[src/rtl/irq_controller.sv]
// irq_controller: prioritised interrupt controller feeding the CP0 hardware
// interrupt input. Latches up to N_SRC requests (edge or level), applies a
// mask and a nested-priority threshold, and raises a registered IRQ_O for the
// highest-priority eligible source. The CPU claims and retires interrupts
// through a word-addressed register window.
//
// Ports:
//   CLK_I   system clock, rising-edge active
//   RST_I   asynchronous active-high reset
//   ADD_I   word address [4:2] within the controller window
//   WE_I    write enable
//   DAT_I   write data
//   DAT_O   read data, combinational from ADD_I and register state
//   IRQ_IN  source request lines, synchronous to CLK_I
//   IRQ_O   registered interrupt request to CP0
module irq_controller #(
  parameter int unsigned N_SRC = 6
) (
  input  logic             CLK_I,
  input  logic             RST_I,
  input  logic [4:2]       ADD_I,
  input  logic             WE_I,
  input  logic [31:0]      DAT_I,
  output logic [31:0]      DAT_O,
  input  logic [N_SRC-1:0] IRQ_IN,
  output logic             IRQ_O
);

  localparam int unsigned ID_W = 3;

  localparam logic [2:0] A_MASK   = 3'd0;
  localparam logic [2:0] A_MODE   = 3'd1;
  localparam logic [2:0] A_PEND   = 3'd2;
  localparam logic [2:0] A_ACTIVE = 3'd3;
  localparam logic [2:0] A_EOI    = 3'd4;
  localparam logic [2:0] A_INSERV = 3'd5;

  localparam logic [31:0] RSVD_RD = 32'h8000_0000;

  typedef enum logic [0:0] {
    ST_IDLE   = 1'b0,
    ST_ASSERT = 1'b1
  } state_e;

  logic [N_SRC-1:0] mask_q, mask_d;
  logic [N_SRC-1:0] mode_q, mode_d;
  logic [N_SRC-1:0] pend_q, pend_d;
  logic [N_SRC-1:0] inserv_q, inserv_d;
  logic [N_SRC-1:0] irq_q, irq_d;
  state_e           state_q, state_d;
  logic             irq_o_q, irq_o_d;

  logic             wr_mask, wr_mode, wr_pend, wr_claim, wr_eoi;
  logic [N_SRC-1:0] rise;
  logic [N_SRC-1:0] ins_oh;
  logic [N_SRC-1:0] above;
  logic [N_SRC-1:0] eligible;
  logic [N_SRC-1:0] elig_oh;
  logic             valid;
  logic [ID_W-1:0]  active_id;
  logic             id_found;
  logic             claim_fire;
  logic [N_SRC-1:0] claim_clr;
  logic [N_SRC-1:0] w1c;

  // Upper write-data bits have no storage behind them.
  logic unused_dat;
  assign unused_dat = ^DAT_I[31:N_SRC];

  // Bus write decode.
  always_comb begin
    wr_mask  = WE_I && (ADD_I == A_MASK);
    wr_mode  = WE_I && (ADD_I == A_MODE);
    wr_pend  = WE_I && (ADD_I == A_PEND);
    wr_claim = WE_I && (ADD_I == A_ACTIVE);
    wr_eoi   = WE_I && (ADD_I == A_EOI);
  end

  // Priority threshold, eligibility and ACTIVE id selection.
  always_comb begin
    ins_oh    = inserv_q & (~inserv_q + N_SRC'(1));
    // One-hot minus one gives the bits below h; with nothing in service the
    // subtraction wraps to all ones so every source is above threshold.
    above     = ins_oh - N_SRC'(1);
    eligible  = pend_q & mask_q & above;
    valid     = |eligible;
    elig_oh   = eligible & (~eligible + N_SRC'(1));
    active_id = '0;
    id_found  = 1'b0;
    for (int unsigned i = 0; i < N_SRC; i++) begin
      if (eligible[i] && !id_found) begin
        active_id = ID_W'(i);
        id_found  = 1'b1;
      end
    end
  end

  // Register next-state: mask/mode, pending, in-service, edge detect.
  always_comb begin
    rise       = IRQ_IN & ~irq_q;
    irq_d      = IRQ_IN;
    claim_fire = wr_claim && valid;
    claim_clr  = claim_fire ? elig_oh : '0;
    w1c        = wr_pend ? DAT_I[N_SRC-1:0] : '0;

    mask_d = wr_mask ? DAT_I[N_SRC-1:0] : mask_q;
    mode_d = wr_mode ? DAT_I[N_SRC-1:0] : mode_q;

    // Edge bits: a new rise wins over W1C/CLAIM. Level bits track the line.
    pend_d = (mode_q & (rise | (pend_q & ~w1c & ~claim_clr)))
           | (~mode_q & IRQ_IN);

    inserv_d = inserv_q;
    if (claim_fire) begin
      inserv_d = inserv_q | elig_oh;
    end else if (wr_eoi) begin
      inserv_d = inserv_q & ~ins_oh;
    end
  end

  // Request FSM next-state and output.
  always_comb begin
    state_d = state_q;
    irq_o_d = 1'b0;
    case (state_q)
      ST_IDLE: begin
        // A claim of a not-yet-asserted source retires it immediately.
        if (valid && !claim_fire) begin
          state_d = ST_ASSERT;
        end
      end
      ST_ASSERT: begin
        if (!valid || claim_fire) begin
          state_d = ST_IDLE;
        end
      end
      default: state_d = ST_IDLE;
    endcase
    irq_o_d = (state_d == ST_ASSERT);
  end

  // State registers.
  always_ff @(posedge CLK_I or posedge RST_I) begin
    if (RST_I) begin
      mask_q   <= '0;
      mode_q   <= '0;
      pend_q   <= '0;
      inserv_q <= '0;
      irq_q    <= '0;
      state_q  <= ST_IDLE;
      irq_o_q  <= 1'b0;
    end else begin
      mask_q   <= mask_d;
      mode_q   <= mode_d;
      pend_q   <= pend_d;
      inserv_q <= inserv_d;
      irq_q    <= irq_d;
      state_q  <= state_d;
      irq_o_q  <= irq_o_d;
    end
  end

  assign IRQ_O = irq_o_q;

  // Read mux.
  always_comb begin
    DAT_O = RSVD_RD;
    case (ADD_I)
      A_MASK:   DAT_O = 32'(mask_q);
      A_MODE:   DAT_O = 32'(mode_q);
      A_PEND:   DAT_O = 32'(pend_q);
      A_ACTIVE: DAT_O = {valid, 28'b0, active_id};
      A_EOI:    DAT_O = 32'(inserv_q);
      A_INSERV: DAT_O = 32'(inserv_q);
      default:  DAT_O = RSVD_RD;
    endcase
  end

endmodule

[config.mk]
export PLATFORM = asap7
export DESIGN_NAME = irq_controller
export DESIGN_NICKNAME = d
export VERILOG_FILES = /design/src/rtl/irq_controller.sv
export SDC_FILE = /design/constraint.sdc
export NUM_CORES = 1
export LEC_CHECK = 0
export BUFFER_PORTS_ARGS = -buffer_cell BUFx2_ASAP7_75t_R
export CAP_MARGIN = 20
export CORE_MARGIN = 1.2
export CORE_UTILIZATION = 46
export CORNER = TC
export DETAILED_ROUTE_END_ITERATION = 10
export HOLD_SLACK_MARGIN = 8.0
export PLACE_DENSITY = 0.9
export SLEW_MARGIN = 20
export SYNTH_ARGS = -nofsm -noshare
export SYNTH_HDL_FRONTEND = slang
export SYNTH_SLANG_ARGS = --single-unit
[constraint.sdc]
# times in ps, capacitances in fF
create_clock -name CLK_I -period 260 [get_ports CLK_I]
set_input_delay 13 -clock CLK_I [delete_from_list [all_inputs] [get_ports CLK_I]]
set_output_delay 13 -clock CLK_I [all_outputs]
set_load 1 [all_outputs]
[asap7_excerpts/config.mk]
# Some lines of asap7/config.mk
# The design's config.mk overrides what is set with ?=.
export DONT_USE_CELLS          = *x1p*_ASAP7* *xp*_ASAP7*
export DONT_USE_CELLS          += SDF* ICG*
export IO_PLACER_H             ?= M4
export IO_PLACER_V             ?= M5
export PLACE_DENSITY ?= 0.60
export MIN_ROUTING_LAYER       ?= M2
export MIN_CLK_ROUTING_LAYER   ?= M4
export MAX_ROUTING_LAYER       ?= M7
[asap7_excerpts/tech.lef]
# Some lines of asap7/lef/asap7_tech_1x_201209.lef
LAYER M1
  TYPE ROUTING ;
  DIRECTION VERTICAL ;
  PITCH 0.036 ;
  WIDTH 0.018 ;
END M1
LAYER M2
  TYPE ROUTING ;
  DIRECTION HORIZONTAL ;
  WIDTH 0.018 ;
  PITCH 0.045 0.036 ;
END M2
LAYER M3
  TYPE ROUTING ;
  DIRECTION VERTICAL ;
  PITCH 0.036 ;
  WIDTH 0.018 ;
END M3
LAYER M4
  TYPE ROUTING ;
  DIRECTION HORIZONTAL ;
  PITCH 0.048 ;
  WIDTH 0.024 ;
END M4
LAYER M5
  TYPE ROUTING ;
  DIRECTION VERTICAL ;
  PITCH 0.048 ;
  WIDTH 0.024 ;
END M5
LAYER M6
  TYPE ROUTING ;
  DIRECTION HORIZONTAL ;
  PITCH 0.064 ;
  WIDTH 0.032 ;
END M6
LAYER M7
  TYPE ROUTING ;
  DIRECTION VERTICAL ;
  PITCH 0.064 ;
  WIDTH 0.032 ;
  TYPE ROUTING ;
  DIRECTION VERTICAL ;
END M7
# Some lines of asap7/lef/asap7sc7p5t_28_R_1x_220121a.lef
SITE asap7sc7p5t
  CLASS CORE ;
  SIZE 0.054 BY 0.270 ;
END asap7sc7p5t
[asap7_excerpts/setRC.tcl]
# Some lines of asap7/setRC.tcl
# kohm/um and fF/um, for estimates until the routed wires are extracted.
set_layer_rc -layer M2 -resistance 4.62311E-02 -capacitance 1.84542E-01
set_layer_rc -layer M3 -resistance 3.63251E-02 -capacitance 1.53955E-01
set_layer_rc -layer M4 -resistance 2.03083E-02 -capacitance 1.89434E-01
set_layer_rc -layer M5 -resistance 1.93005E-02 -capacitance 1.71593E-01
set_layer_rc -layer M6 -resistance 1.18619E-02 -capacitance 1.76146E-01
set_layer_rc -layer M7 -resistance 1.25311E-02 -capacitance 1.47030E-01
set_wire_rc -signal -resistance 3.23151E-02 -capacitance 1.73323E-01
set_wire_rc -clock -resistance 5.13971E-02 -capacitance 1.44549E-01
[asap7_excerpts/cells.lib]
/* Excerpt of the cell library that the flow read, with its values unchanged. Cells: for some kinds
   of gate, the type with the most total area after synthesis of the first run. It also covers part
   of the worst setup path after layout of the first run. Delay tables are given for some arcs of
   that path, cut to the rows and columns near its slews and loads. Where several tables fit an
   arc's edges, the slowest sets its delay; tables that set no delay on this path are left out.
   Further tables are examples, with their first few index points only. Units and nominal
   conditions, the same in each file, are given once. Other cells, attributes and tables are
   omitted. */
/* asap7/lib/NLDM/asap7sc7p5t_AO_RVT_TT_nldm_211120.lib.gz */
library (asap7sc7p5t_AO_RVT_TT_nldm_211120) {
  delay_model : table_lookup;
  capacitive_load_unit (1,ff);
  leakage_power_unit : "1pW";
  time_unit : "1ps";
  voltage_unit : "1V";
  nom_temperature : 25;
  nom_voltage : 0.7;
  operating_conditions (PVT_0P7V_25C) {
    process : 1;
    temperature : 25;
    voltage : 0.7;
  }
  lu_table_template (delay_template_7x7_x1) {
    variable_1 : input_net_transition;
    variable_2 : total_output_net_capacitance;
  }
  cell (AO22x1_ASAP7_75t_R) {
    area : 0.13122;
    pin (Y) {
      direction : output;
      function : "(A1 * A2) + (B1 * B2)";
      timing () {
        related_pin : "B2";
        timing_sense : positive_unate;
        timing_type : combinational;
        when : "(!A1 * A2 * B1)";
        cell_fall (delay_template_7x7_x1) {
          index_1 ("5, 10, 20, 40");
          index_2 ("0.72, 1.44");
          values ( \
            "24.0309, 27.3242", \
            "25.3277, 28.6138", \
            "28.4966, 31.7846", \
            "34.4244, 37.735" \
          );
        }
      }
    }
    pin (A1) {
      direction : input;
      capacitance : 0.373286;
      rise_capacitance : 0.373286;
      fall_capacitance : 0.372736;
    }
    pin (A2) {
      direction : input;
      capacitance : 0.408576;
      rise_capacitance : 0.404259;
      fall_capacitance : 0.408576;
    }
    pin (B1) {
      direction : input;
      capacitance : 0.396932;
      rise_capacitance : 0.396932;
      fall_capacitance : 0.391589;
    }
    pin (B2) {
      direction : input;
      capacitance : 0.423442;
      rise_capacitance : 0.423442;
      fall_capacitance : 0.423239;
    }
  }
}
/* asap7/lib/NLDM/asap7sc7p5t_INVBUF_RVT_TT_nldm_220122.lib.gz */
library (asap7sc7p5t_INVBUF_RVT_TT_nldm_211120) {
  lu_table_template (delay_template_7x7_x1) {
    variable_1 : input_net_transition;
    variable_2 : total_output_net_capacitance;
  }
  power_lut_template (power_template_7x7_x1) {
    variable_1 : input_transition_time;
    variable_2 : total_output_net_capacitance;
  }
  cell (BUFx2_ASAP7_75t_R) {
    area : 0.0729;
    leakage_power () {
      value : 136.426;
    }
    pin (Y) {
      direction : output;
      function : "A";
      internal_power () {
        related_pin : "A";
        rise_power (power_template_7x7_x1) {
          index_1 ("5, 10");
          index_2 ("1.44, 2.88, 5.76");
          values ( \
            "0.173793, 0.182104, 0.189609", \
            "0.170148, 0.177769, 0.186268" \
          );
        }
      }
    }
    pin (A) {
      direction : input;
      capacitance : 0.534279;
      rise_capacitance : 0.534279;
      fall_capacitance : 0.53423;
    }
  }
  cell (BUFx3_ASAP7_75t_R) {
    area : 0.08748;
    pin (Y) {
      direction : output;
      function : "A";
      timing () {
        related_pin : "A";
        timing_sense : positive_unate;
        timing_type : combinational;
        cell_fall (delay_template_7x7_x1) {
          index_1 ("10, 20, 40");
          index_2 ("1.44, 2.88, 5.76");
          values ( \
            "18.3329, 20.5664, 24.3236", \
            "22.0225, 24.2364, 27.9728", \
            "28.2286, 30.5576, 34.4179" \
          );
        }
      }
    }
    pin (A) {
      direction : input;
      capacitance : 0.62959;
      rise_capacitance : 0.62959;
      fall_capacitance : 0.629566;
    }
  }
}
/* asap7/lib/NLDM/asap7sc7p5t_OA_RVT_TT_nldm_211120.lib.gz */
library (asap7sc7p5t_OA_RVT_TT_nldm_211120) {
  cell (OA21x2_ASAP7_75t_R) {
    area : 0.10206;
    leakage_power () {
      value : 177.822;
    }
    pin (Y) {
      direction : output;
      function : "(A1 * B) + (A2 * B)";
    }
    pin (A1) {
      direction : input;
      capacitance : 0.554684;
      rise_capacitance : 0.547145;
      fall_capacitance : 0.554684;
    }
    pin (A2) {
      direction : input;
      capacitance : 0.584891;
      rise_capacitance : 0.583924;
      fall_capacitance : 0.584891;
    }
    pin (B) {
      direction : input;
      capacitance : 0.572654;
      rise_capacitance : 0.572654;
      fall_capacitance : 0.565111;
    }
  }
}
/* asap7/lib/NLDM/asap7sc7p5t_SEQ_RVT_TT_nldm_220123.lib */
library (asap7sc7p5t_SEQ_RVT_TT_nldm_220123) {
  lu_table_template (delay_template_7x7) {
    variable_1 : input_net_transition;
    variable_2 : total_output_net_capacitance;
  }
  power_lut_template (passive_power_template_7x1) {
    variable_1 : input_transition_time;
  }
  cell (DFFASRHQNx1_ASAP7_75t_R) {
    area : 0.37908;
    leakage_power () {
      value : 288.555;
    }
    pin (QN) {
      direction : output;
      function : "IQN";
      timing () {
        related_pin : "CLK";
        timing_sense : non_unate;
        timing_type : rising_edge;
        cell_fall (delay_template_7x7) {
          index_1 ("20, 40");
          index_2 ("2.88, 5.76");
          values ( \
            "72.3062, 85.7377", \
            "77.9739, 91.4094" \
          );
        }
      }
    }
    pin (CLK) {
      direction : input;
      capacitance : 0.462899;
      rise_capacitance : 0.462899;
      fall_capacitance : 0.461096;
      internal_power () {
        when : "(!D * !RESETN * !SETN * !QN)";
        rise_power (passive_power_template_7x1) {
          index_1 ("5, 10");
          values ( \
            "0.267014, 0.264108" \
          );
        }
      }
    }
    pin (D) {
      direction : input;
      capacitance : 0.561679;
      rise_capacitance : 0.561679;
      fall_capacitance : 0.558755;
    }
    pin (RESETN) {
      direction : input;
      capacitance : 0.73979;
      rise_capacitance : 0.73979;
      fall_capacitance : 0.737324;
    }
    pin (SETN) {
      direction : input;
      capacitance : 1.07945;
      rise_capacitance : 1.07724;
      fall_capacitance : 1.07945;
    }
    ff (IQN,IQNN) {
      clear : "!SETN";
      clocked_on : "CLK";
      next_state : "!D";
      preset : "!RESETN";
    }
  }
}
/* asap7/lib/NLDM/asap7sc7p5t_SIMPLE_RVT_TT_nldm_211120.lib.gz */
library (asap7sc7p5t_SIMPLE_RVT_TT_nldm_211120) {
  lu_table_template (delay_template_7x7_x1) {
    variable_1 : input_net_transition;
    variable_2 : total_output_net_capacitance;
  }
  cell (AND2x4_ASAP7_75t_R) {
    area : 0.1458;
    pin (Y) {
      direction : output;
      function : "(A * B)";
      timing () {
        related_pin : "A";
        timing_sense : positive_unate;
        timing_type : combinational;
        cell_fall (delay_template_7x7_x1) {
          index_1 ("20, 40, 80");
          index_2 ("2.88, 5.76, 11.52");
          values ( \
            "24.7494, 27.8549, 33.1097", \
            "31.4456, 34.5488, 39.899", \
            "40.9609, 44.3947, 49.9435" \
          );
        }
      }
    }
    pin (A) {
      direction : input;
      capacitance : 1.02282;
      rise_capacitance : 1.02282;
      fall_capacitance : 1.00014;
    }
    pin (B) {
      direction : input;
      capacitance : 0.986417;
      rise_capacitance : 0.98545;
      fall_capacitance : 0.986417;
    }
  }
  cell (AND4x1_ASAP7_75t_R) {
    area : 0.10206;
    pin (Y) {
      direction : output;
      function : "(A * B * C * D)";
      timing () {
        related_pin : "B";
        timing_sense : positive_unate;
        timing_type : combinational;
        cell_fall (delay_template_7x7_x1) {
          index_1 ("5, 10, 20, 40");
          index_2 ("1.44, 2.88");
          values ( \
            "17.4106, 22.2959", \
            "19.2973, 24.1947", \
            "22.7254, 27.6096", \
            "28.0308, 33.0519" \
          );
        }
      }
    }
    pin (A) {
      direction : input;
      capacitance : 0.59462;
      rise_capacitance : 0.593463;
      fall_capacitance : 0.59462;
    }
    pin (B) {
      direction : input;
      capacitance : 0.552521;
      rise_capacitance : 0.552521;
      fall_capacitance : 0.541169;
    }
    pin (C) {
      direction : input;
      capacitance : 0.549304;
      rise_capacitance : 0.549304;
      fall_capacitance : 0.53609;
    }
    pin (D) {
      direction : input;
      capacitance : 0.567779;
      rise_capacitance : 0.567779;
      fall_capacitance : 0.554802;
    }
  }
  cell (OR2x2_ASAP7_75t_R) {
    area : 0.08748;
    pin (Y) {
      direction : output;
      function : "(A) + (B)";
      timing () {
        related_pin : "B";
        timing_sense : positive_unate;
        timing_type : combinational;
        cell_fall (delay_template_7x7_x1) {
          index_1 ("5, 10, 20");
          index_2 ("1.44, 2.88");
          values ( \
            "22.7402, 26.1801", \
            "24.0987, 27.5225", \
            "27.3217, 30.7461" \
          );
        }
      }
    }
    pin (A) {
      direction : input;
      capacitance : 0.506717;
      rise_capacitance : 0.495458;
      fall_capacitance : 0.506717;
    }
    pin (B) {
      direction : input;
      capacitance : 0.520764;
      rise_capacitance : 0.520764;
      fall_capacitance : 0.519559;
    }
  }
  cell (OR3x1_ASAP7_75t_R) {
    area : 0.08748;
    pin (Y) {
      direction : output;
      function : "(A) + (B) + (C)";
      timing () {
        related_pin : "B";
        timing_sense : positive_unate;
        timing_type : combinational;
        cell_fall (delay_template_7x7_x1) {
          index_1 ("5, 10, 20");
          index_2 ("0.72, 1.44");
          values ( \
            "27.4302, 31.0292", \
            "28.5706, 32.1562", \
            "30.9661, 34.5532" \
          );
        }
      }
    }
    pin (A) {
      direction : input;
      capacitance : 0.591509;
      rise_capacitance : 0.591509;
      fall_capacitance : 0.589412;
    }
    pin (B) {
      direction : input;
      capacitance : 0.553062;
      rise_capacitance : 0.541743;
      fall_capacitance : 0.553062;
    }
    pin (C) {
      direction : input;
      capacitance : 0.553348;
      rise_capacitance : 0.540973;
      fall_capacitance : 0.553348;
    }
  }
}
# --- Use of the excerpt's cells after synthesis of the first run ---
synth_cell_usage:
  columns: ["cell_type", "n", "total_area_um2"]
  rows:
  - ["DFFASRHQNx1", 31, 11.751]
  - ["BUFx2", 31, 2.260]
  - ["OA21x2", 19, 1.939]
  - ["OR3x1", 7, 0.612]
  - ["AND4x1", 5, 0.510]
  - ["AO22x1", 2, 0.262]
  - ["OR2x2", 3, 0.262]
  - ["other types (22)", 99, 10.046]
  - ["all cells", 197, 27.644]

# --- Slew, load and delay along the final worst setup path of the first run ---
# With extracted wires. A load is pins plus wire; the timer also models wire resistance, so a delay can differ from the table's value at that load.
layout_path_start:
  path_type: "register -> output"
  launch_clock_arrival_ps: 50.6
layout_arcs:
  columns: ["cell_type", "pins", "edges", "input_wire_delay_ps", "input_slew_ps", "output_load_fF", "arc_delay_ps"]
  rows:
  - ["DFFASRHQNx1", "CLK -> QN", "rise -> fall", 0.0, 29.0, 4.15, 80.6]
  - ["AND2x4", "A -> Y", "fall -> fall", 0.3, 48.2, 5.57, 36.1]
  - ["AND4x1", "B -> Y", "fall -> fall", 0.8, 15.8, 2.12, 23.5]
  - ["OR2x2", "B -> Y", "fall -> fall", 0.2, 18.3, 1.30, 26.4]
  - ["OR3x1", "B -> Y", "fall -> fall", 0.1, 10.6, 1.28, 31.5]
  - ["AO22x1", "B2 -> Y", "fall -> fall", 0.1, 15.8, 0.85, 27.7]
  - ["BUFx3", "A -> Y", "fall -> fall", 0.1, 12.1, 1.20, 18.7]
layout_capture:
  arrival_ps: 296.7
  required_ps: 247.0
  slack_ps: -49.7

==> run_results.csv, run 1 <==
group,metric,value,unit
pwr,pwr-share-seq,0.402,
sta,timing.final.crit_share,1.191,
sta,layout_setup_ws,-49.74,ps
floorplan,ios,77,
floorplan,die_w,10.15,microns
sta,hold_viol_final,0,
worst_setup_path,cp.arrival,297,ps
floorplan,die_area,103.1,sq um
flow_run,cap_violations,0,
worst_setup_path,r2r_start,"inserv_q[1]",
logic_synthesis,async_flop_share,1.000,
logic_synthesis,yosysWarnings,1,
logic_synthesis,synth_simple_gate_area_share,0.2031,
global_route,grt_pass1_wl,984,microns
pwr,vdd_ir_drop_max,2.745,mV
worst_setup_path,r2r_setup_slack,-19,ps
place,placedCellCount,315,
pwr,power.internal,0.3165,mW
sta,skew,4.217,ps
pwr,p_total,0.4873,mW
worst_setup_path,r2r_cells,6,
pwr,p_clk_frac,0.186,
pwr,leakage,24.18,nW
sta,max_clock_freq,3.229,GHz
worst_setup_path,cp-start-kind,"flop",
drt,drt-total-wl,606,microns
sta,finalCriticalPeriod,309.7,ps
clock_tree,clk_latency,52,ps
place,dp_hpwl,452.2,microns
drt,dr_wl_m3,301,microns
run_status,status,"finished with violations",
logic_synthesis,synth_cell_types,29,
global_route,grtUsageTotal,0.07479,
drt,drtAntennaViolNets,0,
worst_setup_path,cp-end-kind,"output pin",
final_layout,fin_cells,365,
global_route,grt.overflow.total,0,
drt,vias,2238,
clock_tree,path_clk_slew,31,ps
logic_synthesis,synth_top_flop_cell,"DFFASRHQNx1",
final_layout,drive_gt1_frac,0.4175,
min_path,hold_class,"in2async",
logic_synthesis,synth_xor_area_frac,0,
final_layout,layout_commonest_cell,"BUFx2",
run_status,violations,"setup timing",
logic_synthesis,synth-adder-area-share,0,
sta,slew_violations,0,
drt,drtPass1Iterations,4,
clock_tree,cts_buffer_depth,2,
final_layout,fin_nets,352,
logic_synthesis,ys_ff_latch,31,
pwr,p_comb_frac,0.412,
worst_setup_path,required,247,ps
global_route,grt_max_degree,32,
drt,drc_errors,0,
final_layout,mostFrequentLayoutCells,"BUFx2 (63), DFFASRHQNx1 (31), TIEHIx1 (31)",
drt,wire_per_inst,1.660,microns
floorplan,core,57.97,sq um
logic_synthesis,synth-compound-area-share,0.2627,
floorplan,start_util,0.4769,
drt,drt-m2-wl,187,microns
clock_tree,cts_max_level,2,
final_layout,area_growth,31.59,%
pwr,switchingPower,0.1707,mW
logic_synthesis,post_synth.cell_area_avg,0.1403,sq um
sta,setup_violations,8,
drt,wl_m4,81,microns
clock_tree,cts_sinks,31,
floorplan,die_h,10.15,microns
logic_synthesis,synth_comb_area_leader,"compound AO/OA/AOI/OAI gates",
global_route,grt_pass1_vias,2187,
drt,viasPerCell,6.132,
floorplan,rows,28,
worst_setup_path,rr_endpoint,"pend_q[4]",
final_layout,antenna_cells,0,
logic_synthesis,ys_seq_area_frac,0.4251,
final_layout,fillers,331,
logic_synthesis,syn_inst,197,
sta,maxSlewHeadroom,0.6482,
worst_setup_path,cp_max_fo,6,
logic_synthesis,netlist_area,27.64,sq um
pwr,cellPowerDensity,13400,nW/um^2
clock_tree,cts_root_buffer,"BUFx2",
pwr,sw_frac_of_total,0.3504,
clock_tree,tritoncts,"built",
drt,drtIter0Drc,23,
sta,tightest_slew,112.6,ps
place,io_buffers,25,
sta,rsz0062_at_grt,"yes",
clock_tree,cts_buffers,5,
worst_setup_path,worstSetupPathType,"reg2out",
place,gp_congestion,0.5208,
[flip-flops by register name, indices dropped and copies added, names as in the netlist]
name,count
inserv_q,6
mode_q,6
pend_q,6
irq_q,6
IRQ_O,1
mask_q,6
[layout make-up]
type                    instances  area (sq um)  area share
clock buffers                   8        0.7144     0.01964
multi-input cells             120         12.95      0.3559
inverters                      12        0.5249     0.01443
tie cells                      56         2.449     0.06733
repair buffers                 82         6.357      0.1747
flip-flops and latches         31         11.75      0.3230
well taps                      56         1.633     0.04489
[cell families (layout without fill, tap and decap cells)]
family                 after synthesis  in the layout
other                                2             56
buffers and inverters               44            102
AO/OA/AOI/OAI                       61             61
flip-flops                          31             31
AND/OR/NAND/NOR                     59             59
[cells in the mapped netlist, drive strengths merged, types with 2 or more instances]
cell       instances  area share
OAI21              7       0.030
OR4                5       0.018
OAI22              4       0.021
AO221              3       0.016
AND3               4       0.013
AND4               5       0.018
AOI211             6       0.038
OR3                7       0.022
AND2              11       0.035
BUF               32       0.087
OA22               2       0.011
NAND2             16       0.051
INV               12       0.019
DFFASRHQN         31        0.43
NOR2               5       0.016
OA21              19       0.070
AO21              13       0.042
AO22               2      0.0095
OR2                3      0.0095
AOI22              3       0.016
[worst max-delay path by stage]
stage	start	to	cells after the start
after global placement	inserv_q[0]	inserv_q[5]	5
after detailed placement	inserv_q[0]	inserv_q[5]	5
final	inserv_q[1]	DAT_O[31]	6
after CTS	inserv_q[0]	DAT_O[31]	6
after global routing	inserv_q[1]	DAT_O[31]	6
after floorplan	inserv_q[0]	inserv_q[4]	5
[stage by stage]
step           worst slack (ps)    util  setup TNS, ps  hold slack, ps  cell area, sq um
3_3_place_gp             -1.817  0.5596         -3.227           19.83             32.44
5_1_grt                  -57.15  0.6275         -257.8           8.123             36.38
3_5_place_dp             -4.306  0.5596         -6.003           19.91             32.44
2_1_floorplan           -0.6116       -        -0.6116           2.624             30.08
4_1_cts                  -45.83  0.6232         -181.6           8.104             36.13
6_report                 -49.74  0.6275         -209.3           5.367             36.38
[power groups by stage]
stage               registers (mW)  logic (mW)  clock network, mW
floorplan                    0.203       0.136                  0
global placement             0.200       0.173                  0
detailed placement           0.201       0.176                  0
CTS                          0.196       0.197             0.0905
global route                 0.198       0.211             0.0951
finish                       0.196       0.201             0.0905
[timing repair]
item / in CTS / in global routing
hold buffers: 34 / 2
setup buffers: 5 / 1
setup endpoints to repair: 8 / 10
hold endpoints to repair: 56 / 2
gates resized for setup: 4 / 1
pin swaps: 8 / 3
[per-layer routing]
layer	part of all wire	track usage	vias up
M7	0	0	-
M6	0	0	0
M5	0.058	0.02914	0
M4	0.13	0.02764	35
M3	0.50	0.1517	190
M2	0.31	0.1566	1178
M1	-	-	835
[critical path, cell delays in order, from the launching register on]
cell	delay (ps)
DFFASRHQNx1	81
AND2x4	36
AND4x1	23
OR2x2	26
OR3x1	31
AO22x1	28
BUFx3	19
Note: power is estimated with default switching activity, not from simulation.
==> run 2, diff against run 1 <==
Settings changed: CORE_ASPECT_RATIO set to 0.7, CORE_MARGIN 1.2 to not set.
==> run 2 against run 1 <==
Against the previous run:
- sequential share of layout area is 0.38 points higher
- critical path depth stayed put
- final cell count is 3.6% lower
- worst hold slack better by 3.7 ps
- die area is 7.2% lower
- sequential cell count stayed put
- global-route usage is 0.59 points higher
- combinational power hardly changed
- the flow still finishes with violations (setup timing)
- utilization is 0.051 points lower
- via count is 0.71% higher
- largest power group unchanged
- routed wire length is 0.83% higher
==> run_results.csv, run 2 (synthesis results as in run 1) <==
group,metric,value,unit
run_status,status,"finished with violations",
run_status,violations,"setup timing",
final_layout,fin_cells,352,
sta,rsz0062_at_grt,"yes",
sta,finalCriticalPeriod,305.0,ps
global_route,grt.overflow.total,0,
drt,vias,2254,
final_layout,layout_commonest_cell,"BUFx2",
worst_setup_path,cp-end-kind,"output pin",
worst_setup_path,crit_start,"inserv_q[0]",
place,gp_congestion,0.5790,
worst_setup_path,slowest_delay,78,ps
sta,layout_setup_ws,-44.97,ps
drt,drtPass1Iterations,4,
clock_tree,cts_buffer_depth,2,
sta,max_clock_freq,3.279,GHz
final_layout,register_area,11.75,sq um
worst_setup_path,cp.arrival,292,ps
sta,hold_viol_final,0,
pwr,leakage,24.02,nW
place,placed_area,32.24,sq um
clock_tree,path_clk_slew,31,ps
drt,drtAntennaViolNets,0,
drt,wire_per_inst,1.736,microns
floorplan,die_w,11.27,microns
sta,timing.final.crit_share,1.173,
final_layout,antenna_cells,0,
worst_setup_path,worst_path_most_repeated_cell,"BUFx3",
worst_setup_path,worstSetupPathType,"reg2out",
final_layout,fillers,336,
final_layout,fin_nets,350,
worst_setup_path,worstPathCellList,"AND2x4 > AO22x2 > BUFx3 > OR3x1 > AO22x1 > BUFx3",
floorplan,die_area,95.59,sq um
drt,drt-total-wl,611,microns
floorplan,core,57.34,sq um
worst_setup_path,r2r_start,"inserv_q[0]",
final_layout,multi_input_area,12.96,sq um
final_layout,mostFrequentLayoutCells,"BUFx2 (61), DFFASRHQNx1 (31), TIEHIx1 (31)",
drt,viasPerCell,6.403,
final_layout,area_growth,30.06,%
clock_tree,cts_buffers,5,
sta,maxSlewHeadroom,0.6197,
worst_setup_path,cp_max_fo,6,
global_route,grtUsageTotal,0.08065,
clock_tree,cts_max_level,2,
worst_setup_path,r2r_setup_slack,4,ps
final_layout,design_area,35.95,sq um
global_route,grt_pass1_vias,2073,
clock_tree,cts_sinks,31,
place,place_ws,4.226,ps
global_route,grt_pass1_wl,959,microns
place,io_buffers,25,
clock_tree,tritoncts,"built",
worst_setup_path,cp-start-kind,"flop",
sta,setup_violations,4,
final_layout,drive_gt1_frac,0.4150,
sta,whs,9.096,ps
floorplan,ios,77,
pwr,cellPowerDensity,13680,nW/um^2
sta,slew_violations,0,
pwr,vdd_ir_drop_max,5.707,mV
worst_setup_path,required,247,ps
floorplan,start_util,0.4821,
floorplan,die_h,8.486,microns
sta,tightest_slew,121.7,ps
clock_tree,cts_root_buffer,"BUFx2",
global_route,grt_max_degree,32,
min_path,hold_class,"in2async",
place,placedCellCount,306,
floorplan,rows,23,
drt,drc_errors,0,
clock_tree,clk_latency,51,ps
worst_setup_path,path_buf_inv,2,
sta,skew,4.876,ps
flow_run,cap_violations,0,
place,dp_hpwl,458.6,microns
drt,drtIter0Drc,50,
worst_setup_path,crit_family,"flip-flops",
worst_setup_path,cp_slowest_cell,"DFFASRHQNx1",
## run 2: cell types whose count changed in the layout (fill, tap and decap cells not counted), sizes merged
cell / previous run / this run
BUF: 90 / 87
## run 2: where the power goes
part	switching (mW)	internal (mW)	leakage, nW
clock network	0.0469	0.0484	0.887
registers	0.0281	0.166	5.80
logic	0.0947	0.108	17.3
## run 2: path summary, 6_finish.rpt
path	end	cells after the start
setup / recovery	DAT_O[31]	6
hold / removal	irq_q[1]	4
setup reg to reg	pend_q[4]	5
hold reg to reg	inserv_q[5]	1
max in group asynchronous	mode_q[5]	4
min in group CLK_I	pend_q[5]	4
## run 2: cell type report
type / instances / share of cell area
clock buffers: 7 / 0.02068
inverters: 12 / 0.01460
multi-input cells: 120 / 0.3605
flip-flops and latches: 31 / 0.3268
well taps: 46 / 0.03731
tie cells: 56 / 0.06813
repair buffers: 80 / 0.1719
## run 2: tightest hold or removal path, stage by stage
cell and delay (ps):
BUFx2 15, BUFx2 17, INVx1 6, BUFx3 45
## run 2: per-layer routing
layer  routed length [microns]  track usage  vias to the layer above
M2                         232       0.1930                     1221
M3                         276       0.1480                      162
M7                           0            0                        -
M1                           -            -                      830
M5                          28      0.02362                        0
M6                           0            0                        0
M4                          75      0.03078                       41
## run 2: repair_timing
action,4_1_cts,5_1_grt
setup buffers,2,2
hold buffers,34,1
gates resized for setup,4,1
endpoints found under the setup margin,5,5
pin swaps,0,7
hold endpoints to repair,56,1
## run 2: through the flow
step,utilization,setup TNS (ps),power [mW]
2_1_floorplan,-,-0.6116,0.3395
3_3_place_gp,0.5622,0,0.3770
3_5_place_dp,0.5622,0,0.3808
4_1_cts,0.6224,-139.6,0.4877
5_1_grt,0.6270,-170.0,0.5062
6_report,0.6270,-137.6,0.4918
